Note: the PDK is modified. The flow below ran on IHP SG13G2 with a modified .lib file, in which the cells' delays, pin capacitances and power were randomly rescaled. The results are therefore not those of the original IHP SG13G2. The other PDK files (.lef, .gds, wire RC) are unchanged.

File: src/rtl/life_event_scheduler.sv
// life_event_scheduler
// Sequences hit and pickup requests into single-cycle decrement/increment
// pulses for the lives counter. Holds a post-hit invulnerability window,
// paces pickups to one increment per OneSecPulse window and parks in a
// game-over state until the round ends.
// Optional feature macro: LIFE_BLINK_EN builds the sprite blink timer;
// without it blink is tied low and no timer exists.
module life_event_scheduler #(
  parameter int INVULN_SECONDS = 2,
  parameter int MAX_LIVES      = 9,
  parameter int PEND_MAX       = 3,
  parameter int BLINK_PERIOD   = 4_000_000
) (
  input  logic       clk,
  input  logic       resetN,
  input  logic       OneSecPulse,
  input  logic       game_active,
  input  logic       hit_bomb,
  input  logic       hit_enemy,
  input  logic       pickup_life,
  input  logic [3:0] lives,
  output logic       decrement_life,
  output logic       increment_life,
  output logic       invulnerable,
  output logic       blink,
  output logic       game_over,
  output logic [1:0] hit_cause
);

  typedef enum logic [2:0] {IDLE, HIT, SETTLE, INVULN, OVER} state_t;

  localparam logic [3:0] InvSecs  = 4'(INVULN_SECONDS);
  localparam logic [4:0] MaxLives = 5'(MAX_LIVES);
  localparam logic [2:0] PendMax  = 3'(PEND_MAX);

  if (INVULN_SECONDS < 1 || INVULN_SECONDS > 15 || PEND_MAX < 1 || PEND_MAX > 3 ||
      BLINK_PERIOD < 1) begin : g_param_check
    $error("life_event_scheduler: parameter out of legal range");
  end

  state_t     state_q, state_d;
  logic [1:0] pend_q, pend_d;
  logic [3:0] inv_cnt_q, inv_cnt_d;
  logic       armed_q, armed_d;
  logic       inc_q, inc_d;
  logic [1:0] cause_q, cause_d;
  logic [2:0] pend_sum;

  logic hit_req, hit_take, pick_acc, issue, room;

  // A hit is only taken from IDLE; the pickup queue is closed in OVER.
  assign hit_req  = game_active & (hit_bomb | hit_enemy);
  assign hit_take = hit_req & (state_q == IDLE);
  assign pick_acc = pickup_life & game_active & (state_q != OVER);
  assign issue    = game_active & (pend_q != 2'd0) & armed_q &
                    ((state_q == IDLE) | (state_q == INVULN)) & ~hit_take;
  assign room     = {1'b0, lives} < MaxLives;

  // State register
  always_ff @(posedge clk or negedge resetN) begin
    if (!resetN) state_q <= IDLE;
    else         state_q <= state_d;
  end

  // Next-state logic; dropping game_active always returns to IDLE
  always_comb begin
    state_d = state_q;
    if (!game_active) begin
      state_d = IDLE;
    end else begin
      case (state_q)
        IDLE:    if (hit_req) state_d = HIT;
        HIT:     state_d = SETTLE;
        SETTLE:  state_d = (lives == 4'd0) ? OVER : INVULN;
        INVULN:  if (OneSecPulse && inv_cnt_q == 4'd1) state_d = IDLE;
        OVER:    state_d = OVER;
        default: state_d = IDLE;
      endcase
    end
  end

  // Moore outputs decoded from the current state
  always_comb begin
    decrement_life = (state_q == HIT);
    invulnerable   = (state_q == HIT) || (state_q == SETTLE) || (state_q == INVULN);
    game_over      = (state_q == OVER);
  end

  assign increment_life = inc_q;
  assign hit_cause      = cause_q;

  // Pickup queue, increment pacing, invulnerability countdown and hit cause
  always_comb begin
    pend_d    = pend_q;
    inv_cnt_d = inv_cnt_q;
    armed_d   = armed_q;
    cause_d   = cause_q;
    inc_d     = issue & room;
    // add before clamping so a full queue with a same-cycle issue stays full
    pend_sum  = {1'b0, pend_q} + {2'b00, pick_acc} - {2'b00, issue};

    if (hit_take) cause_d = hit_bomb ? 2'b01 : 2'b10;

    if (state_q == SETTLE && state_d == INVULN) begin
      inv_cnt_d = InvSecs;
    end else if (state_q == INVULN && OneSecPulse) begin
      inv_cnt_d = inv_cnt_q - 4'd1;
    end

    if (!game_active) begin
      pend_d  = 2'd0;
      armed_d = 1'b1;
    end else begin
      pend_d = (pend_sum > PendMax) ? PendMax[1:0] : pend_sum[1:0];
      // an issued increment consumes the window even if a pulse lands now
      if (issue && room)    armed_d = 1'b0;
      else if (OneSecPulse) armed_d = 1'b1;
    end
  end

  // Datapath registers
  always_ff @(posedge clk or negedge resetN) begin
    if (!resetN) begin
      pend_q    <= 2'd0;
      inv_cnt_q <= 4'd0;
      armed_q   <= 1'b1;
      inc_q     <= 1'b0;
      cause_q   <= 2'b00;
    end else begin
      pend_q    <= pend_d;
      inv_cnt_q <= inv_cnt_d;
      armed_q   <= armed_d;
      inc_q     <= inc_d;
      cause_q   <= cause_d;
    end
  end

`ifdef LIFE_BLINK_EN
  localparam logic [31:0] BlinkLast = 32'(BLINK_PERIOD - 1);

  logic [31:0] blink_cnt_q, blink_cnt_d;
  logic        blink_q, blink_d;

  // Blink timer restarts on each new hit and toggles every BLINK_PERIOD cycles
  always_comb begin
    blink_cnt_d = blink_cnt_q;
    blink_d     = blink_q;
    if (hit_take) begin
      blink_cnt_d = 32'd0;
      blink_d     = 1'b0;
    end else if (invulnerable) begin
      if (blink_cnt_q == BlinkLast) begin
        blink_cnt_d = 32'd0;
        blink_d     = ~blink_q;
      end else begin
        blink_cnt_d = blink_cnt_q + 32'd1;
      end
    end else begin
      blink_cnt_d = 32'd0;
      blink_d     = 1'b0;
    end
  end

  // Blink timer registers
  always_ff @(posedge clk or negedge resetN) begin
    if (!resetN) begin
      blink_cnt_q <= 32'd0;
      blink_q     <= 1'b0;
    end else begin
      blink_cnt_q <= blink_cnt_d;
      blink_q     <= blink_d;
    end
  end

  assign blink = blink_q & invulnerable;
`else
  assign blink = 1'b0;
`endif

endmodule

File: config.mk
export PLATFORM = ihp-sg13g2
export DESIGN_NAME = life_event_scheduler
export DESIGN_NICKNAME = d
export VERILOG_FILES = /design/src/rtl/life_event_scheduler.sv
export SDC_FILE = /design/constraint.sdc
export NUM_CORES = 1
export LEC_CHECK = 0
export BUFFER_PORTS_ARGS = -buffer_cell sg13g2_buf_2
export CELL_PAD_IN_SITES_DETAIL_PLACEMENT = 1
export CELL_PAD_IN_SITES_GLOBAL_PLACEMENT = 1
export CORE_AREA = 20 20 83 86
export DETAILED_ROUTE_END_ITERATION = 6
export DIE_AREA = 0 0 103 106
export LIB_FILES = /design/modified/sg13g2_stdcell_typ_1p20V_25C.lib
export PLACE_DENSITY = 0.72
export SKIP_LAST_GASP = 1
export SYNTH_ARGS = -nofsm -noshare
export SYNTH_HDL_FRONTEND = slang
export SYNTH_SLANG_ARGS = --single-unit
File: constraint.sdc
create_clock -name clk -period 1.96 [get_ports clk]
set_clock_uncertainty 0.1 [all_clocks]
set_input_delay 0.392 -clock clk [delete_from_list [all_inputs] [get_ports clk]]
set_output_delay 0.392 -clock clk [all_outputs]
set_load 0.01 [all_outputs]
File: ihp-sg13g2_excerpts/config.mk
# From ihp-sg13g2/config.mk (excerpt)
# The design's config.mk overrides what is set with ?=.
export DONT_USE_CELLS += \
sg13g2_lgcp_1 \
sg13g2_sighold \
sg13g2_slgcp_1 \
sg13g2_dfrbp_2
export CORE_MARGIN ?= 17.5
export PLACE_DENSITY ?= 0.65
export MIN_ROUTING_LAYER    ?= Metal2
export MAX_ROUTING_LAYER    ?= Metal5
File: ihp-sg13g2_excerpts/tech.lef
# From ihp-sg13g2/lef/sg13g2_tech.lef (excerpt)
LAYER Metal1
  TYPE ROUTING ;
  DIRECTION HORIZONTAL ;
  PITCH 0.42 ;
  WIDTH 0.16 ;
END Metal1
LAYER Metal2
  TYPE ROUTING ;
  DIRECTION VERTICAL ;
  PITCH 0.48 ;
  WIDTH 0.20 ;
END Metal2
LAYER Metal3
  TYPE ROUTING ;
  DIRECTION HORIZONTAL ;
  PITCH 0.42 ;
  WIDTH 0.20 ;
END Metal3
LAYER Metal4
  TYPE ROUTING ;
  DIRECTION VERTICAL ;
  PITCH 0.48 ;
  WIDTH 0.20 ;
END Metal4
LAYER Metal5
  TYPE ROUTING ;
  DIRECTION HORIZONTAL ;
  PITCH 0.42 ;
  WIDTH 0.20 ;
END Metal5
# From ihp-sg13g2/lef/sg13g2_stdcell.lef (excerpt)
SITE CoreSite
  CLASS CORE ;
  SIZE 0.48 BY 3.78 ;
END CoreSite
File: ihp-sg13g2_excerpts/setRC.tcl
# From ihp-sg13g2/setRC.tcl (excerpt)
# kohm/um and pF/um, for estimates until the routed wires are extracted.
set_layer_rc -layer Metal2 -resistance 2.53519E-03 -capacitance 1.69121E-04
set_layer_rc -layer Metal3 -resistance 1.54329E-03 -capacitance 1.82832E-04
set_layer_rc -layer Metal4 -resistance 6.31424E-04 -capacitance 1.66454E-04
set_layer_rc -layer Metal5 -resistance 6.84051E-04 -capacitance 8.57431E-05
set_wire_rc -signal -resistance 2.07259E-03 -capacitance 1.73072E-04
set_wire_rc -clock -resistance 2.48603E-03 -capacitance 1.44812E-04
File: ihp-sg13g2_excerpts/modified/cells.lib
/* modified .lib: these are not the original PDK's values */
/* An excerpt, not the whole library; the values are the modified ones that the flow read. It holds,
   for a selection of cell families, the type with the most instances after synthesis of the first
   run. Some cells of the worst setup path after synthesis of the first run are included. Some of
   that path's arcs have their delay table, with only the index points near the path's slews and
   loads. Further tables are examples, with their first few index points only. Everything else is
   left out. */
/* /design/modified/sg13g2_stdcell_typ_1p20V_25C.lib (modified) */
library (sg13g2_stdcell_typ_1p20V_25C) {
  delay_model : table_lookup;
  capacitive_load_unit (1,pf);
  leakage_power_unit : "1pW";
  time_unit : "1ns";
  voltage_unit : "1V";
  nom_voltage : 1.2;
  power_lut_template (POWER_7x7ds1) {
    variable_1 : input_transition_time;
    variable_2 : total_output_net_capacitance;
  }
  lu_table_template (TIMING_DELAY_7x7ds1) {
    variable_1 : input_net_transition;
    variable_2 : total_output_net_capacitance;
  }
  power_lut_template (passive_POWER_7x1ds1) {
    variable_1 : input_transition_time;
  }
  cell (sg13g2_a21oi_1) {
    area : 9.072;
    cell_leakage_power : 169.426;
    pin (Y) {
      direction : "output";
      function : "!((A1*A2)+B1)";
      timing () {
        related_pin : "A1";
        timing_sense : negative_unate;
        timing_type : combinational;
        cell_rise (TIMING_DELAY_7x7ds1) {
          index_1 ("0.0186, 0.0966");
          index_2 ("0.001, 0.0234");
          values ( \
            "0.0379973, 0.144749", \
            "0.0588447, 0.171041" \
          );
        }
      }
      internal_power () {
        related_pin : "B1";
        rise_power (POWER_7x7ds1) {
          index_1 ("0.0186, 0.0966");
          index_2 ("0.001, 0.0234, 0.039");
          values ( \
            "0.00207249, 0.002486, 0.00244785", \
            "0.00201756, 0.00225601, 0.0023004" \
          );
        }
      }
    }
    pin (A1) {
      direction : "input";
      capacitance : 0.00250155;
    }
    pin (A2) {
      direction : "input";
      capacitance : 0.00253108;
    }
    pin (B1) {
      direction : "input";
      capacitance : 0.00238898;
    }
  }
  cell (sg13g2_and2_1) {
    area : 9.072;
    cell_leakage_power : 170.636;
    pin (X) {
      direction : "output";
      function : "(A*B)";
      timing () {
        related_pin : "A";
        timing_sense : positive_unate;
        timing_type : combinational;
        cell_rise (TIMING_DELAY_7x7ds1) {
          index_1 ("0.0186, 0.0966, 0.174");
          index_2 ("0.001, 0.0234");
          values ( \
            "0.0404415, 0.0824", \
            "0.0600772, 0.102629", \
            "0.0729627, 0.116019" \
          );
        }
      }
    }
    pin (A) {
      direction : "input";
      capacitance : 0.0030765;
    }
    pin (B) {
      direction : "input";
      capacitance : 0.00306871;
    }
  }
  cell (sg13g2_buf_1) {
    area : 7.2576;
    cell_leakage_power : 163.269;
    pin (X) {
      direction : "output";
      function : "A";
      timing () {
        related_pin : "A";
        timing_sense : positive_unate;
        timing_type : combinational;
        cell_rise (TIMING_DELAY_7x7ds1) {
          index_1 ("0.0186, 0.0966, 0.174");
          index_2 ("0.001, 0.0234");
          values ( \
            "0.0437368, 0.101477", \
            "0.0730174, 0.131321", \
            "0.0913334, 0.150286" \
          );
        }
      }
    }
    pin (A) {
      direction : "input";
      capacitance : 0.0024671;
    }
  }
  cell (sg13g2_dfrbpq_1) {
    area : 48.9888;
    cell_leakage_power : 433.939;
    pin (Q) {
      direction : "output";
      function : "IQ";
      timing () {
        related_pin : "CLK";
        timing_sense : non_unate;
        timing_type : rising_edge;
        cell_rise (TIMING_DELAY_7x7ds1) {
          index_1 ("0.0186, 0.0966, 0.174");
          index_2 ("0.001, 0.0234, 0.039");
          values ( \
            "0.142244, 0.201616, 0.241034", \
            "0.176434, 0.236329, 0.275852", \
            "0.199792, 0.259578, 0.299091" \
          );
        }
      }
    }
    pin (CLK) {
      direction : "input";
      capacitance : 0.00285277;
      internal_power () {
        rise_power (passive_POWER_7x1ds1) {
          index_1 ("0.0186, 0.0966");
          values ( \
            "0.0140294, 0.0135388" \
          );
        }
      }
    }
    pin (D) {
      direction : "input";
      capacitance : 0.00146221;
    }
    pin (RESET_B) {
      direction : "input";
      capacitance : 0.00523926;
    }
    ff (IQ,IQN) {
      clear : "RESET_B'";
      clocked_on : "CLK";
      next_state : "D";
    }
  }
  cell (sg13g2_inv_1) {
    area : 5.4432;
    cell_leakage_power : 52.2927;
    pin (Y) {
      direction : "output";
      function : "!(A)";
      timing () {
        related_pin : "A";
        timing_sense : negative_unate;
        timing_type : combinational;
        cell_rise (TIMING_DELAY_7x7ds1) {
          index_1 ("0.0186, 0.0966");
          index_2 ("0.001, 0.0234, 0.039");
          values ( \
            "0.0162461, 0.0670686, 0.101228", \
            "0.0314684, 0.100629, 0.13615" \
          );
        }
      }
    }
    pin (A) {
      direction : "input";
      capacitance : 0.00306817;
    }
  }
  cell (sg13g2_nand2_1) {
    area : 7.2576;
    cell_leakage_power : 92.62;
    pin (Y) {
      direction : "output";
      function : "!(A*B)";
    }
    pin (A) {
      direction : "input";
      capacitance : 0.0031168;
    }
    pin (B) {
      direction : "input";
      capacitance : 0.00321637;
    }
  }
  cell (sg13g2_nand3_1) {
    area : 9.072;
    pin (Y) {
      direction : "output";
      function : "!(A*B*C)";
      timing () {
        related_pin : "C";
        timing_sense : negative_unate;
        timing_type : combinational;
        cell_rise (TIMING_DELAY_7x7ds1) {
          index_1 ("0.0186, 0.0966");
          index_2 ("0.001, 0.0234");
          values ( \
            "0.0251093, 0.0767153", \
            "0.0494029, 0.111674" \
          );
        }
      }
    }
    pin (A) {
      direction : "input";
      capacitance : 0.00311015;
    }
    pin (B) {
      direction : "input";
      capacitance : 0.00325025;
    }
    pin (C) {
      direction : "input";
      capacitance : 0.0032175;
    }
  }
  cell (sg13g2_nor2_1) {
    area : 7.2576;
    cell_leakage_power : 71.3142;
    pin (Y) {
      direction : "output";
      function : "!(A+B)";
      timing () {
        related_pin : "B";
        timing_sense : negative_unate;
        timing_type : combinational;
        cell_fall (TIMING_DELAY_7x7ds1) {
          index_1 ("0.0186, 0.0966");
          index_2 ("0.001, 0.0234, 0.039");
          values ( \
            "0.0219387, 0.0737406, 0.108211", \
            "0.0431965, 0.119781, 0.157191" \
          );
        }
      }
      internal_power () {
        related_pin : "B";
        rise_power (POWER_7x7ds1) {
          index_1 ("0.0186, 0.0966, 0.174");
          index_2 ("0.001, 0.0234");
          values ( \
            "0.00268379, 0.00318576", \
            "0.00258356, 0.00288144", \
            "0.0027687, 0.00285486" \
          );
        }
      }
    }
    pin (A) {
      direction : "input";
      capacitance : 0.00261498;
    }
    pin (B) {
      direction : "input";
      capacitance : 0.00251039;
    }
  }
  cell (sg13g2_o21ai_1) {
    area : 9.072;
    cell_leakage_power : 159.566;
    pin (Y) {
      direction : "output";
      function : "!((A1+A2)*B1)";
      timing () {
        related_pin : "A1";
        timing_sense : negative_unate;
        timing_type : combinational;
        cell_rise (TIMING_DELAY_7x7ds1) {
          index_1 ("0.0186, 0.0966, 0.174");
          index_2 ("0.001, 0.0234");
          values ( \
            "0.043447, 0.145358", \
            "0.0619764, 0.166421", \
            "0.0740246, 0.184447" \
          );
        }
      }
    }
    pin (A1) {
      direction : "input";
      capacitance : 0.00350641;
    }
    pin (A2) {
      direction : "input";
      capacitance : 0.00347422;
    }
    pin (B1) {
      direction : "input";
      capacitance : 0.00333802;
    }
  }
  cell (sg13g2_or2_1) {
    area : 9.072;
    pin (X) {
      direction : "output";
      function : "(A+B)";
      timing () {
        related_pin : "B";
        timing_sense : positive_unate;
        timing_type : combinational;
        cell_fall (TIMING_DELAY_7x7ds1) {
          index_1 ("0.0186, 0.0966");
          index_2 ("0.001, 0.0234");
          values ( \
            "0.0756943, 0.1327", \
            "0.10382, 0.161586" \
          );
        }
      }
    }
    pin (A) {
      direction : "input";
      capacitance : 0.00239469;
    }
    pin (B) {
      direction : "input";
      capacitance : 0.00222821;
    }
  }
  cell (sg13g2_or3_1) {
    area : 12.7008;
    pin (X) {
      direction : "output";
      function : "(A+B+C)";
      timing () {
        related_pin : "A";
        timing_sense : positive_unate;
        timing_type : combinational;
        cell_fall (TIMING_DELAY_7x7ds1) {
          index_1 ("0.0186, 0.0966, 0.174");
          index_2 ("0.001, 0.0234, 0.039");
          values ( \
            "0.117009, 0.18296, 0.216288", \
            "0.140776, 0.206863, 0.240506", \
            "0.157368, 0.224496, 0.258173" \
          );
        }
      }
    }
    pin (A) {
      direction : "input";
      capacitance : 0.0025164;
    }
    pin (B) {
      direction : "input";
      capacitance : 0.0024518;
    }
    pin (C) {
      direction : "input";
      capacitance : 0.00233099;
    }
  }
  cell (sg13g2_or3_2) {
    area : 14.5152;
    cell_leakage_power : 253.874;
    pin (X) {
      direction : "output";
      function : "(A+B+C)";
      timing () {
        related_pin : "A";
        timing_sense : positive_unate;
        timing_type : combinational;
        cell_fall (TIMING_DELAY_7x7ds1) {
          index_1 ("0.0186, 0.0966");
          index_2 ("0.001, 0.0468");
          values ( \
            "0.147055, 0.226886", \
            "0.171057, 0.251408" \
          );
        }
      }
    }
    pin (A) {
      direction : "input";
      capacitance : 0.00250812;
    }
    pin (B) {
      direction : "input";
      capacitance : 0.00244589;
    }
    pin (C) {
      direction : "input";
      capacitance : 0.00232481;
    }
  }
  cell (sg13g2_tielo) {
    area : 7.2576;
    cell_leakage_power : 89.0859;
    pin (L_LO) {
      direction : "output";
      function : "0";
    }
  }
  cell (sg13g2_xnor2_1) {
    area : 14.5152;
    cell_leakage_power : 188.924;
    pin (Y) {
      direction : "output";
      function : "!(A^B)";
      timing () {
        related_pin : "A";
        timing_sense : non_unate;
        timing_type : combinational;
        cell_rise (TIMING_DELAY_7x7ds1) {
          index_1 ("0.0186, 0.0966");
          index_2 ("0.001, 0.0234, 0.039");
          values ( \
            "0.055484, 0.190143, 0.281874", \
            "0.0835766, 0.222955, 0.315057" \
          );
        }
      }
    }
    pin (A) {
      direction : "input";
      capacitance : 0.00674615;
    }
    pin (B) {
      direction : "input";
      capacitance : 0.00610597;
    }
  }
}
(results with the modified .lib)
* After elaboration in Yosys (flattened, before gate mapping)
Index checks and enable logic that the tools add are counted.
Word-level totals: register bits 13, bits in latches 0, RAM bits 0, ROM bits 0, memories kept 0
Operators by class: add/subtract/negate cells 3, $mul 0, div/mod/pow operators 0, order comparisons 2, eq/ne operators 8, shift-type cells 0, muxes and demuxes 13, bitwise operators 12, reductions and logical operators 10
Operator list (number):
- 3-bit one-hot mux with 5 select lines | 1
- 3-bit 2-to-1 mux | 4
- 1-bit AND | 9
- 3-bit by 2-bit == test with 1-bit output, second input constant | 3
- 4-bit 2-to-1 mux | 2
- 2-bit 2-to-1 mux | 3
- 4-bit by 1-bit == test with 1-bit output, second input constant | 1
- 1-bit logical AND | 4
- 4-bit zero test | 1
- 4-bit less-than comparator, second input constant | 1
- 2-bit nonzero test | 2
- 4-bit by 1-bit subtractor with 4-bit output, second input constant | 1
- 2-bit by 1-bit adder with 3-bit output | 1
- 3-bit by 1-bit == test with 1-bit output, second input constant | 1
- 3-bit == test, second input constant | 1
- 3-bit by 2-bit greater-than comparator with 1-bit output, second input constant | 1
- 3-bit zero test | 1
- 1-bit 2-to-1 mux | 3
- 3-bit by 2-bit inequality test with 1-bit output, second input constant | 1
- 3-bit inequality test, second input constant | 1
- 3-bit by 1-bit subtractor with 3-bit output | 1
- 1-bit logical OR | 2
- 1-bit OR | 2
- 1-bit inverter | 1

* Depth between registers and ports, before layout
Gate-level depths: netlist of the first run.
depth in word-level cells 9, depth in mapped cells 5, mapped depth without buffers 5

* Worst setup path before layout of the first run
OpenSTA, ideal clock, no wires.
kind input -> register, start point input port lives[0], end point register inv_cnt_q[1], library setup time 0.112 ns, arrival time 0.870 ns, data required time 1.748 ns, path slack 0.879 ns, cell stages on the path 5, path buffers 0, cells stage by stage or3_1 or2_1 nand3_1 nor2_1 or3_2
Between the ends: cells in the longest elaborated chain, start to end 7
Ends and longest elaborated chain:
- start, declared | RTL line 21 | input logic [3:0] lives,
- 4-bit zero test * | RTL line 74 | SETTLE: state_d = (lives == 4'd0) ? OVER : INVULN;
- 3-bit 2-to-1 mux * | RTL line 74
- 3-bit one-hot mux with 5 select lines * | RTL line 71 | case (state_q)
- 3-bit 2-to-1 mux * | RTL line 68 | if (!game_active) begin
- 3-bit by 2-bit == test with 1-bit output * | RTL line 104 | if (state_q == SETTLE && state_d == INVULN) begin
- 1-bit logical AND * | RTL line 104
- 4-bit 2-to-1 mux or 2-bit nonzero test (tied branches)
- end signal, assigned | RTL line 131 | inv_cnt_q <= inv_cnt_d;
- end, declared | RTL line 43 | logic [3:0] inv_cnt_q, inv_cnt_d;
Mark *: on every way between the ends. The rest lies on a longest branch, timed or not. A chain may end at the register's enable or synchronous reset.

* Worst setup path after layout of the first run
start point register state_q[1], end point output port game_over
Between the ends: cells in the longest elaborated chain, start to end 1
Ends and longest elaborated chain:
- start, declared | RTL line 41 | state_t state_q, state_d;
- start signal, assigned | RTL line 62 | else state_q <= state_d;
- 3-bit == test | RTL line 86 | game_over = (state_q == OVER);
- end, declared | RTL line 26 | output logic game_over,
No other way between the ends.

* The excerpt's cells in the synthesized netlist of the first run
Instances and area:
- dfrbpq_1 | number 13, total area 636.9 um^2
- nor2_1 | number 12, total area 87.1 um^2
- inv_1 | number 7, total area 38.1 um^2
- a21oi_1 | number 6, total area 54.4 um^2
- nand2_1 | number 6, total area 43.5 um^2
- o21ai_1 | number 5, total area 45.4 um^2
- xnor2_1 | number 3, total area 43.5 um^2
- nand3_1 | number 3, total area 27.2 um^2
- and2_1 | number 2, total area 18.1 um^2
- or3_2 | number 1, total area 14.5 um^2
- or3_1 | number 1, total area 12.7 um^2
- or2_1 | number 1, total area 9.1 um^2
- buf_1 | number 1, total area 7.3 um^2
- tielo | number 1, total area 7.3 um^2
- other types (14) | number 23, total area 268.4 um^2
- total | number 85, total area 1313.5 um^2

* Slew, load and delay along the worst setup path after synthesis of the first run
OpenSTA, ideal clock, no wires.
Launch: kind input -> register, arrival at the input port 0.3920 ns
Arc by arc:
- or3_1 | arc A to X, transitions fall to fall, input slew 0.0000 ns, fanout 3, load 0.0070 pF, arc delay 0.1291 ns
- or2_1 | arc B to X, transitions fall to fall, input slew 0.0406 ns, fanout 3, load 0.0086 pF, arc delay 0.1031 ns
- nand3_1 | arc C to Y, transitions fall to rise, input slew 0.0391 ns, fanout 2, load 0.0059 pF, arc delay 0.0434 ns
- nor2_1 | arc B to Y, transitions rise to fall, input slew 0.0391 ns, fanout 3, load 0.0078 pF, arc delay 0.0452 ns
- or3_2 | arc A to X, transitions fall to fall, input slew 0.0481 ns, fanout 1, load 0.0015 pF, arc delay 0.1570 ns
At the end point: arrival time 0.8697 ns, data required time 1.7483 ns, path slack 0.8786 ns

(results with the modified .lib)
==> Implementation_results.wiki, run 1 <==
{| class="wikitable"
! Metric !! Value
|-
| Run status || completed
|-
| Cell type with the largest total area after synthesis || dfrbpq_1
|-
| Reg clk slew, reported paths || 0.07 ns
|-
| Count of different cell masters after synthesis || 28
|-
| Number of primary I/O pins || 18
|-
| Post-detailed-route count of antenna-violating nets || 0
|-
| Number of global-route vias before repair || a little under 700
|-
| Post_cts resized || 0
|-
| Required time at the endpoint of the critical path || 1.47 ns
|-
| Sequential group share of total power || roughly 74%
|-
| Cell area after synthesis || 1310 um2
|-
| Average via count per standard cell || 6.10
|-
| Insertion delay to the later sink of the worst-skew pair || 0.16 ns
|-
| Final hold vios || 0
|-
| Buffer depth of the longest clock path || 2
|-
| Post-synth top area share || about 48%
|-
| Hold Path End || hit_cause[1]
|-
| Horizontal die dimension || 103 um
|-
| Area of all placed cells without fillers || 1510 um2
|-
| Crit path max-delay family || simple AND/OR/NAND/NOR gates
|-
| Cell internal power dissipation || about 0.00063 W
|-
| Slew headroom || 91.0%
|-
| Total negative setup slack || 0 ns
|-
| CTS Root Buffer Type || buf_2
|-
| H-tree levels || 1
|-
| Pins over their fanout limit || 0
|-
| NetSw || approximately 0.00014 W
|-
| Number of antenna violations at the first check in global routing || 0
|-
| Post-placement worst setup slack || 0.725 ns
|-
| Final setup violation count || 0
|-
| DRT iter0 DRCs || 23
|-
| Dpl hpwl || 2100 um
|-
| # hold bufs at CTS || 0
|-
| Router iterations before antenna repair || 4
|-
| Layout overhead on the synthesized area || 14.6%
|-
| Portion of the clock cycle consumed by the worst path in the final layout || ~64%
|-
| Congestion Overflow GR || 0
|-
| Vias after detailed routing || 653
|-
| Final Routed Wirelength || 2540 um
|-
| Overall die height || 106 um
|-
| Most frequent cells after synthesis || dfrbpq_1 (13), nor2_1 (12), inv_1 (7), a21oi_1 (6), nand2_1 (6)
|-
| All-layer global routing usage || between 3 and 4%
|-
| Ant. Diodes || 0
|-
| Leading cell type by number of instances after synthesis || dfrbpq_1
|-
| Largest fanout on the critical path || 7
|-
| Clock network fraction of design power || between 10% and 20%
|-
| Worst flop-to-flop path endpoint || pend_q[0]
|-
| Number of max-cap violations || 0
|-
| RSZ-0062 raised after global routing || no
|-
| Max IR drop VDD || 0.00189 V
|-
| Full die area || 10900 um2
|-
| Worst-Margin Slew || 0.227 ns
|-
| Cell depth of the worst min-delay path || 2
|-
| Origin of the worst min-delay path || hit_cause[1]
|-
| Avg Inst Size Synth || 15.5 um2
|-
| WL/cell || around 24 um
|-
| Initial core utilization || 34.8%
|-
| Nets || 119
|-
| Final Util || between 30% and 40%
|-
| Total power draw || 0.000776 W
|-
| List of cells traversed by the critical path || buf_1, nor2_1, and2_1, buf_2
|-
| Critical Path AT || 0.77 ns
|-
| Crit Reg-Reg Startpoint || state_q[1]
|-
| Cell with the largest stage delay on the worst path || dfrbpq_1
|-
| Tap cells || 0
|-
| Final setup margin || 0.702 ns
|-
| Floorplan Core Area || 3770 um2
|-
| Maximum number of pins on one net before global-route repair || 9
|-
| Setup slack of the most critical reg-to-reg path || 0.86 ns
|-
| Number of warnings issued by yosys || 1
|-
| Seq/Total Area, Yosys || 48.5%
|-
| Clk sink count || 13
|-
| Total nets after synthesis || 96
|-
| Worst hold path class || flip-flop to flip-flop
|-
| TritonCTS buffer count || 3
|-
| Startpoint-to-endpoint class of the critical path || flip-flop to primary output
|-
| FP Rows || 16
|-
| Global-route wire length before repair || 4070 um
|-
| Count of buffer and inverter cells on the critical path || 2
|-
| Count of mapped cells out of synthesis || 85
|-
| Proportion of total power due to net switching || a little under a fifth
|-
| Largest cells by area after synthesis || dfrbpq_1 (48%), nor2_1 (6.6%), a21oi_1 (4.1%)
|-
| DRC violation count after routing || 0
|-
| Post-Place Cell Area || between 1000 and 1500 um2
|-
| Origin of the worst setup path || state_q[1]
|-
| TritonCTS clock tree || done
|-
| Power per cell area || 515 nW/um2
|-
| Element type at the critical path start || flip-flop
|-
| Leading register cell type out of synthesis || dfrbpq_1
|-
| Final estimated routing congestion in global placement || 0.514
|-
| Final number of max-transition violations || 0
|-
| Share of post-route cells with drive strength above 1 || 22.4%
|-
| Leakage power figure || between 200 and 250 nW
|-
| Upper clock frequency limit || ~0.8 GHz
|-
| Combinational cell fraction of total power || roughly 15%
|-
| Post-synthesis sequential element count || 13
|-
| Slowest cell delay on critical path || 0.19 ns
|-
| Number of I/O port buffers || 16
|-
| Final critical-path required period || 1.26 ns
|-
| Crit path capture type || primary output
|-
| Post-CTS Setup Bufs || 0
|-
| Path depth of the worst reg2reg path || 6
|}
-- metrics by stage --
step / instances / hold WS (ns)
floorplan: 85 / 0.147
global placement: 103 / 0.145
detailed placement: 103 / 0.143
CTS: 107 / 0.161
global route: 107 / 0.177
finish: 107 / 0.157
-- registers in the layout (all words and copies together), names as in the netlist --
| register | cells |
|---|---|
| pend_q | 2 |
| state_q | 3 |
| armed_q | 1 |
| hit_cause | 2 |
| inv_cnt_q | 4 |
| increment_life | 1 |
-- placed cells by master, fill, tap and decap left out, drive strengths merged, types with 2 or more instances in the layout --
cell / n
a21oi: 6
a221oi: 2
a22oi: 3
and2: 2
buf: 22
dfrbpq: 13
inv: 8
nand2: 7
nand2b: 4
nand3: 3
nor2: 12
nor2b: 4
nor3: 3
nor4: 2
o21ai: 5
or3: 2
xnor2: 3
-- layer usage --
layer,wire [um],up-vias,track usage (%)
Metal1,-,345,-
Metal2,1340,300,8.74
Metal3,1150,6,5.46
Metal4,41,2,0
Metal5,7,-,0
-- worst max-delay path by stage --
stage | slack (ns) | end | depth (start not counted)
after floorplan | 0.88 | inv_cnt_q[1] | 5
after global placement | 0.74 | pend_q[0] | 6
after detailed placement | 0.73 | inv_cnt_q[3] | 6
after CTS | 0.69 | game_over | 4
after global routing | 0.62 | game_over | 4
final | 0.70 | game_over | 4
-- power groups by stage --
stage          logic [W]  registers, W  clock network (W)
6_report        0.000117      0.000572          0.0000867
5_1_grt         0.000135      0.000575          0.0000985
4_1_cts         0.000120      0.000572          0.0000890
3_5_place_dp    0.000119      0.000582                  0
3_3_place_gp    0.000117      0.000580                  0
2_1_floorplan  0.0000750      0.000578                  0
-- area by class of cell --
class / count / area [um2]
Clock buffer: 3 / 27.2
Fill cell: 278 / 2270
Sequential cell: 13 / 637
Multi-Input combinational cell: 63 / 624
Clock inverter: 1 / 5.44
Tie cell: 1 / 7.26
Timing Repair Buffer: 19 / 167
Inverter: 7 / 38.1
-- worst reg2reg max path, stage by stage (launching register included) --
cell	delay [ns]
dfrbpq_1	0.19
buf_1	0.11
or4_1	0.21
o21ai_1	0.08
nand2_2	0.08
a21o_1	0.09
a221oi_1	0.12
-- cell families (layout without fill, tap and decap cells) --
| kind of cell | count (synthesis) | in the layout | synth area share, % |
|---|---|---|---|
| simple gates | 43 | 43 | 30.9 |
| compound gates | 17 | 17 | 13.3 |
| flops | 13 | 13 | 48.5 |
| buf+inv | 8 | 30 | 3.45 |
| xor+xnor | 3 | 3 | 3.32 |
| other cells | 1 | 1 | 0.553 |
Power figures use the tool's default switching activity.
==> run 2, diff against run 1 <==
--- a/config.mk
+++ b/config.mk
@@ -5,6 +5,7 @@
 export SDC_FILE = /design/constraint.sdc
 export NUM_CORES = 1
 export LEC_CHECK = 0
+export ABC_AREA = 1
 export BUFFER_PORTS_ARGS = -buffer_cell sg13g2_buf_2
 export CELL_PAD_IN_SITES_DETAIL_PLACEMENT = 1
 export CELL_PAD_IN_SITES_GLOBAL_PLACEMENT = 1
@@ -12,7 +13,7 @@
 export DETAILED_ROUTE_END_ITERATION = 6
 export DIE_AREA = 0 0 103 106
 export LIB_FILES = /design/modified/sg13g2_stdcell_typ_1p20V_25C.lib
-export PLACE_DENSITY = 0.72
+export PLACE_DENSITY = 0.75
 export SKIP_LAST_GASP = 1
 export SYNTH_ARGS = -nofsm -noshare
 export SYNTH_HDL_FRONTEND = slang
==> constraint.sdc (replaced) <==
create_clock -name clk -period 1.2 [get_ports clk]
set_clock_uncertainty 0.1 [all_clocks]
set_input_delay 0.24 -clock clk [delete_from_list [all_inputs] [get_ports clk]]
set_output_delay 0.24 -clock clk [all_outputs]
set_load 0.01 [all_outputs]
(results with the modified .lib)
==> run 2 against run 1 <==
Sequential power increased by 82%. Setup slack worse by 0.52 ns. Routed wire length is 5.9% higher. Core utilization rose by 0.43 points. Critical endpoint unchanged. Highest routed layer is now Metal4.
==> Implementation_results.wiki, run 2 <==
{| class="wikitable"
! Metric !! Value
|-
| Cell type with the largest total area after synthesis || dfrbpq_1
|-
| Top Registers || inv_cnt_q (4), state_q (3)
|-
| Final estimated routing congestion in global placement || 0.465
|-
| Share of post-route cells with drive strength above 1 || 21.7%
|-
| Final hold vios || 0
|-
| Instance count on the critical path || 4
|-
| Insertion delay to the later sink of the worst-skew pair || 0.15 ns
|-
| Cell with the largest stage delay on the worst path || dfrbpq_1
|-
| Overall die height || around 110 um
|-
| H-tree levels || 1
|-
| Post-synthesis sequential element count || 13
|-
| RSZ-0062 raised after global routing || no
|-
| Crit path capture type || primary output
|-
| Largest cells by area after synthesis || dfrbpq_1 (47%), nand2_1 (12%), inv_1 (6.9%)
|-
| Total power draw || 0.00157 W
|-
| Metal2 wire length || 1630 um
|-
| Layout overhead on the synthesized area || 13.4%
|-
| # hold bufs at CTS || 0
|-
| Pins over their fanout limit || 0
|-
| Final critical-path required period || between 1 and 1.5 ns
|-
| Clk sink count || 13
|-
| Post-CTS Setup Bufs || 0
|-
| Ant. Diodes || 0
|-
| Nets || 132
|-
| Number of antenna violations at the first check in global routing || 0
|-
| Post-placement worst setup slack || 0.110 ns
|-
| Required time at the endpoint of the critical path || approximately 0.86 ns
|-
| Slew headroom || 94.1%
|-
| Post_cts resized || 0
|-
| Crit path max-delay family || flip-flops
|-
| Worst setup path end || game_over
|-
| Origin of the worst setup path || state_q[1]
|-
| Most common library cell in the layout ignoring fill and taps || nand2_1
|-
| Final Routed Wirelength || 2690 um
|-
| Max IR drop VDD || ~0.010 V
|-
| FP Rows || 16
|-
| DRC violation count after routing || 0
|-
| Number of max-cap violations || 0
|-
| Full die area || 10900 um2
|-
| Largest fanout on the critical path || 4
|-
| Leakage power figure || around 200 nW
|-
| Most frequent cells after synthesis || nand2_1 (22), inv_1 (17), dfrbpq_1 (13), nor2_1 (11), a21oi_1 (8)
|-
| WL/cell || 22.4 um
|-
| Cell area after synthesis || 1340 um2
|-
| Number of I/O port buffers || 16
|-
| Count of different cell masters after synthesis || 21
|-
| Buffer depth of the longest clock path || 2
|-
| Count of buffer and inverter cells on the critical path || 2
|-
| Seq/Total Area, Yosys || 47.4%
|-
| Total placed cells including tap cells || 116
|-
| Path depth of the worst reg2reg path || 7
|-
| Worst flop-to-flop path endpoint || inv_cnt_q[3]
|-
| Final Util || 40.3%
|-
| Run status || completed
|-
| Post-detailed-route count of antenna-violating nets || 0
|-
| Maximum number of pins on one net before global-route repair || 9
|-
| Leading register cell type out of synthesis || dfrbpq_1
|-
| Max reg flops || 4
|-
| Total nets after synthesis || 111
|-
| Router iterations before antenna repair || 3
|-
| Worst hold path class || input pin to flip-flop
|-
| Post-route insts no fill || 120
|-
| Clock network fraction of design power || 9.0%
|-
| CTS Root Buffer Type || buf_2
|-
| Upper clock frequency limit || 0.982 GHz
|-
| Final setup violation count || 0
|-
| Reg clk slew, reported paths || 0.07 ns
|-
| Number of global-route vias before repair || 715
|-
| Element type at the critical path start || flip-flop
|-
| Final number of max-transition violations || 0
|-
| Combinational cell fraction of total power || 24.9%
|-
| Power per cell area || 1030 nW/um2
|-
| NetSw || 0.000380 W
|-
| Metal4 routed WL || 5 um
|-
| Worst-Margin Slew || 0.149 ns
|-
| Number of warnings issued by yosys || 1
|-
| TritonCTS clock tree || done
|-
| Startpoint-to-endpoint class of the critical path || flip-flop to primary output
|-
| Floorplan Core Area || 3770 um2
|-
| All-layer global routing usage || 3.58%
|-
| Post-synth top area share || 47.4%
|-
| List of cells traversed by the critical path || inv_1, nand2_1, nor2_1, buf_2
|-
| Count of mapped cells out of synthesis || 100
|-
| Sequential group share of total power || between 60% and 70%
|-
| Biggest register || inv_cnt_q
|-
| Final setup margin || 0.181 ns
|-
| Initial core utilization || 35.6%
|-
| Average via count per standard cell || 5.48
|-
| Congestion Overflow GR || 0
|-
| Highest-count cells in the layout ignoring fill and taps || nand2_1 (22), buf_2 (20), inv_1 (18)
|-
| Proportion of total power due to net switching || between 20% and 30%
|-
| Setup slack of the most critical reg-to-reg path || 0.26 ns
|-
| Dpl hpwl || 2310 um
|-
| Critical Path AT || 0.68 ns
|-
| Leading cell type by number of instances after synthesis || nand2_1
|-
| Number of primary I/O pins || 18
|-
| TritonCTS buffer count || 3
|-
| Crit Reg-Reg Startpoint || state_q[2]
|-
| DRT iter0 DRCs || 15
|-
| Cell internal power dissipation || 0.00119 W
|-
| Portion of the clock cycle consumed by the worst path in the final layout || 84.9%
|-
| Tap cells || 0
|-
| Total negative setup slack || 0 ns
|-
| Avg Inst Size Synth || 13.4 um2
|-
| Vias after detailed routing || 657
|-
| Slowest cell delay on critical path || ~0.2 ns
|-
| Global-route wire length before repair || approximately 4200 um
|-
| Horizontal die dimension || 103 um
|-
| Routed wire length on Metal3 || 1050 um
|}
## run 2: changes by cell type in the layout (fill, tap and decap cells not counted), sizes merged, moves of 3 or more
cell and delta:
a22oi -3, nand3 +3, nand2 +15, inv +12
nor2b -3, nand2b -3
## run 2: power groups by stage
stage	registers (W)	logic (W)	clock network, W
after CTS	0.00104	0.000404	0.000147
after floorplan	0.00104	0.000255	0
final	0.00104	0.000391	0.000141
after detailed placement	0.00105	0.000403	0
after global placement	0.00104	0.000387	0
after global routing	0.00105	0.000443	0.000165
## run 2: kinds of logic (layout without fill, tap and decap cells)
family          after synthesis  count (layout)  synth area share [%]
simple gates                 48              48                  30.1
buf+inv                      20              40                  8.78
compound gates               17              17                  12.0
flops                        13              13                  47.4
other cells                   1               1                 0.541
xor+xnor                      1               1                  1.08
## run 2: stage by stage
| stage | cell area, um2 | hold slack, ns |
|---|---|---|
| 4_1_cts | 1520 | 0.106 |
| 3_5_place_dp | 1490 | 0.155 |
| 5_1_grt | 1520 | 0.104 |
| 2_1_floorplan | 1340 | 0.147 |
| 6_report | 1520 | 0.107 |
| 3_3_place_gp | 1490 | 0.144 |
## run 2: how the worst min path moves through the flow
| stage | slack (ns) | start | endpoint | depth (start not counted) |
|---|---|---|---|---|
| detailed placement | 0.16 | hit_cause[1] | hit_cause[1] | 2 |
| global route | 0.10 | lives[3] | increment_life | 2 |
| global placement | 0.14 | hit_cause[1] | hit_cause[1] | 2 |
| CTS | 0.11 | lives[3] | increment_life | 2 |
| floorplan | 0.15 | inv_cnt_q[0] | inv_cnt_q[0] | 2 |
| finish | 0.11 | lives[3] | increment_life | 2 |
## run 2: cell type report
| type | count | area (um2) |
|---|---|---|
| Fill cell | 286 | 2250 |
| Tie cell | 1 | 7.26 |
| Multi-Input combinational cell | 66 | 581 |
| Clock inverter | 1 | 5.44 |
| Timing Repair Buffer | 17 | 154 |
| Clock buffer | 3 | 27.2 |
| Sequential cell | 13 | 637 |
| Inverter | 19 | 111 |
## run 2: per-layer routing
layer	global-route usage (%)	part of all wire, %
Metal2	9.98	61
Metal3	5.10	39
Metal4	0	0.19
Metal5	0	0
==> run 3, diff against run 2 <==
--- a/config.mk
+++ b/config.mk
@@ -5,7 +5,7 @@
 export SDC_FILE = /design/constraint.sdc
 export NUM_CORES = 1
 export LEC_CHECK = 0
-export ABC_AREA = 1
+export ABC_AREA = 0
 export BUFFER_PORTS_ARGS = -buffer_cell sg13g2_buf_2
 export CELL_PAD_IN_SITES_DETAIL_PLACEMENT = 1
 export CELL_PAD_IN_SITES_GLOBAL_PLACEMENT = 1
==> constraint.sdc (replaced) <==
create_clock -name clk -period 0.9 [get_ports clk]
set_clock_uncertainty 0.1 [all_clocks]
set_input_delay 0.18 -clock clk [delete_from_list [all_inputs] [get_ports clk]]
set_output_delay 0.18 -clock clk [all_outputs]
set_load 0.01 [all_outputs]
(results with the modified .lib)
==> run 3 against run 2 <==
The run now ends with negative setup slack unresolved. Clock power up 33%. Hold slack better by 0.0066 ns. Via count up 12%. Largest cell class is now multi-input gates. Highest routed layer unchanged.
==> Implementation_results.wiki, run 3 (same netlist as run 1, synthesis figures left out) <==
{| class="wikitable"
! Metric !! Value
|-
| Run status || complete, but fails checks
|-
| Violated checks || negative setup slack
|-
| Slew headroom || 93.8%
|-
| Critical Path AT || ~0.9 ns
|-
| Horizontal die dimension || 103 um
|-
| Max reg flops || 4
|-
| Maximum number of pins on one net before global-route repair || 9
|-
| Final estimated routing congestion in global placement || 0.493
|-
| Reg clk slew, reported paths || 0.07 ns
|-
| Ant. Diodes || 0
|-
| Final hold vios || 0
|-
| Tap cells || 0
|-
| Combinational cell fraction of total power || between 10% and 20%
|-
| NetSw || 0.000350 W
|-
| Power per cell area || between 1000 and 1500 nW/um2
|-
| Area of all placed cells without fillers || roughly 1700 um2
|-
| DRT iter0 DRCs || 22
|-
| Final number of max-transition violations || 0
|-
| Post-Place Cell Area || around 1600 um2
|-
| Router iterations before antenna repair || 4
|-
| Number of I/O port buffers || 16
|-
| Worst hold path class || input pin to flip-flop
|-
| Floorplan Core Area || 3770 um2
|-
| Final setup violation count || 6
|-
| Insertion delay to the later sink of the worst-skew pair || 0.15 ns
|-
| Largest fanout on the critical path || 4
|-
| Buffer depth of the longest clock path || 2
|-
| Number of global-route vias before repair || about 760
|-
| Final Util || 46.1%
|-
| Final critical-path required period || 0.946 ns
|-
| Leakage power figure || 178 nW
|-
| Dpl hpwl || 2510 um
|-
| Nets || ~140
|-
| Initial core utilization || a little over a third
|-
| Biggest register || inv_cnt_q
|-
| H-tree levels || 1
|-
| Vias after detailed routing || 735
|-
| Number of max-cap violations || 0
|-
| TritonCTS clock tree || done
|-
| List of cells traversed by the critical path || buf_2, inv_1, o21ai_1, buf_2, a21oi_1, o21ai_1, a21oi_1
|-
| Max IR drop VDD || around 0.006 V
|-
| Total negative setup slack || -0.176 ns
|-
| FP Rows || 16
|-
| Global-route wire length before repair || 4850 um
|-
| Clock network fraction of design power || 10.6%
|-
| Required time at the endpoint of the critical path || 0.85 ns
|-
| Cell depth of the worst min-delay path || 3
|-
| Layout overhead on the synthesized area || 32.3%
|-
| Total of fill cells in the finished design || 285
|-
| Pins over their fanout limit || 0
|-
| Number of primary I/O pins || 18
|-
| Post-detailed-route count of antenna-violating nets || 0
|-
| Path depth of the worst reg2reg path || 7
|-
| Sequential cell area || 640 um2
|-
| Overall die height || 106 um
|-
| Element type at the critical path start || flip-flop
|-
| Clk sink count || 13
|-
| Highest-count cells in the layout ignoring fill and taps || buf_2 (27), buf_1 (20), dfrbpq_1 (11)
|-
| Count of buffer and inverter cells on the critical path || 3
|-
| Cell with the largest stage delay on the worst path || dfrbpq_2
|-
| Share of post-route cells with drive strength above 1 || 30.3%
|-
| All-layer global routing usage || 4.16%
|-
| Crit path capture type || flip-flop
|-
| Final Routed Wirelength || around 3000 um
|-
| Cell internal power dissipation || about 0.0014 W
|-
| WL/cell || around 23 um
|-
| Sequential group share of total power || a little under three quarters
|-
| Startpoint-to-endpoint class of the critical path || flip-flop to flip-flop
|-
| Instance count on the critical path || 7
|-
| Upper clock frequency limit || about 1.1 GHz
|-
| Final setup margin || -0.0460 ns
|-
| Congestion Overflow GR || 0
|-
| Average via count per standard cell || 5.57
|-
| Crit path max-delay family || compound AO/OA/AOI/OAI gates
|-
| CTS Root Buffer Type || buf_2
|-
| Slowest cell delay on critical path || 0.20 ns
|-
| Full die area || 10900 um2
|-
| DRC violation count after routing || 0
|-
| TritonCTS buffer count || 3
|-
| Multi-input gate area || 657 um2
|-
| Most common library cell in the layout ignoring fill and taps || buf_2
|-
| Proportion of total power due to net switching || 19.8%
|-
| Post-route insts no fill || 132
|-
| Worst-Margin Slew || 0.155 ns
|-
| # hold bufs at CTS || 0
|-
| Top Registers || inv_cnt_q (4), state_q (3)
|-
| Total placed cells including tap cells || 123
|-
| Number of antenna violations at the first check in global routing || 0
|-
| Portion of the clock cycle consumed by the worst path in the final layout || 105%
|-
| RSZ-0062 raised after global routing || yes
|}
[run 3: cell types whose count changed in the layout (fill, tap and decap cells not counted), moves of 3 or more]
cell / before / now
buf_2: 20 / 27
nand2_1: 22 / 5
a22oi_1: 0 / 3
nand2b_1: 0 / 3
inv_1: 18 / 8
nand3_1: 6 / 3
buf_1: 0 / 20
[run 3: area by class of cell]
| type | instances | area share [%] |
|---|---|---|
| clock buffers | 3 | 1.57 |
| clock inverters | 1 | 0.313 |
| inverters | 7 | 2.19 |
| multi-input cells | 63 | 37.8 |
| flip-flops and latches | 13 | 36.8 |
| tie cells | 1 | 0.418 |
| repair buffers | 44 | 20.9 |
[run 3: worst reg2reg max path, delay by kind of cell, from the launching register on]
| family | cells | stage delay (ns) |
|---|---|---|
| compound gates | 4 | 0.32 |
| flops | 1 | 0.20 |
| buf+inv | 3 | 0.23 |
[run 3: power by group through the flow]
| stage | clock, W | sequential [W] | combinational [W] |
|---|---|---|---|
| finish | 0.000187 | 0.00126 | 0.000322 |
| floorplan | 0 | 0.00126 | 0.000163 |
| global placement | 0 | 0.00126 | 0.000286 |
| CTS | 0.000193 | 0.00125 | 0.000315 |
| global route | 0.000218 | 0.00127 | 0.000363 |
| detailed placement | 0 | 0.00127 | 0.000300 |
[run 3: through the flow]
step / hold WS, ns / total power [W] / worst slack, ns
6_report: 0.114 / 0.00177 / -0.0460
5_1_grt: 0.113 / 0.00185 / -0.106
4_1_cts: 0.109 / 0.00176 / -0.0349
3_5_place_dp: 0.147 / 0.00157 / -0.0613
3_3_place_gp: 0.138 / 0.00155 / -0.0352
2_1_floorplan: 0.147 / 0.00142 / 0.000684
[run 3: per-layer routing]
metal / routed length [um] / vias to the layer above / part of all wire [%] / global-route usage [%]
Metal2: 1830 / 334 / 61 / 11.8
Metal1: - / 395 / - / -
Metal5: 0 / - / 0 / 0
Metal3: 1170 / 6 / 39 / 5.76
Metal4: 12 / 0 / 0.40 / 0
[run 3: final timing paths]
| path | start | end | slack [ns] |
|---|---|---|---|
| worst max-delay path | state_q[1] | pend_q[1] | -0.05 |
| worst min-delay path | lives[3] | increment_life | 0.11 |
| worst max register to register | state_q[1] | pend_q[1] | -0.05 |
| worst min register to register | hit_cause[1] | hit_cause[1] | 0.16 |
| max in group asynchronous | resetN | pend_q[0] | 0.40 |
| min in group asynchronous | resetN | inv_cnt_q[2] | 0.12 |
[run 3: what timing repair did]
action / CTS / global route
endpoints found under the setup margin: 8 / 12
gates cloned: 0 / 0
setup buffers: 3 / 2
pin swaps: 4 / 2
gates resized for setup: 5 / 6
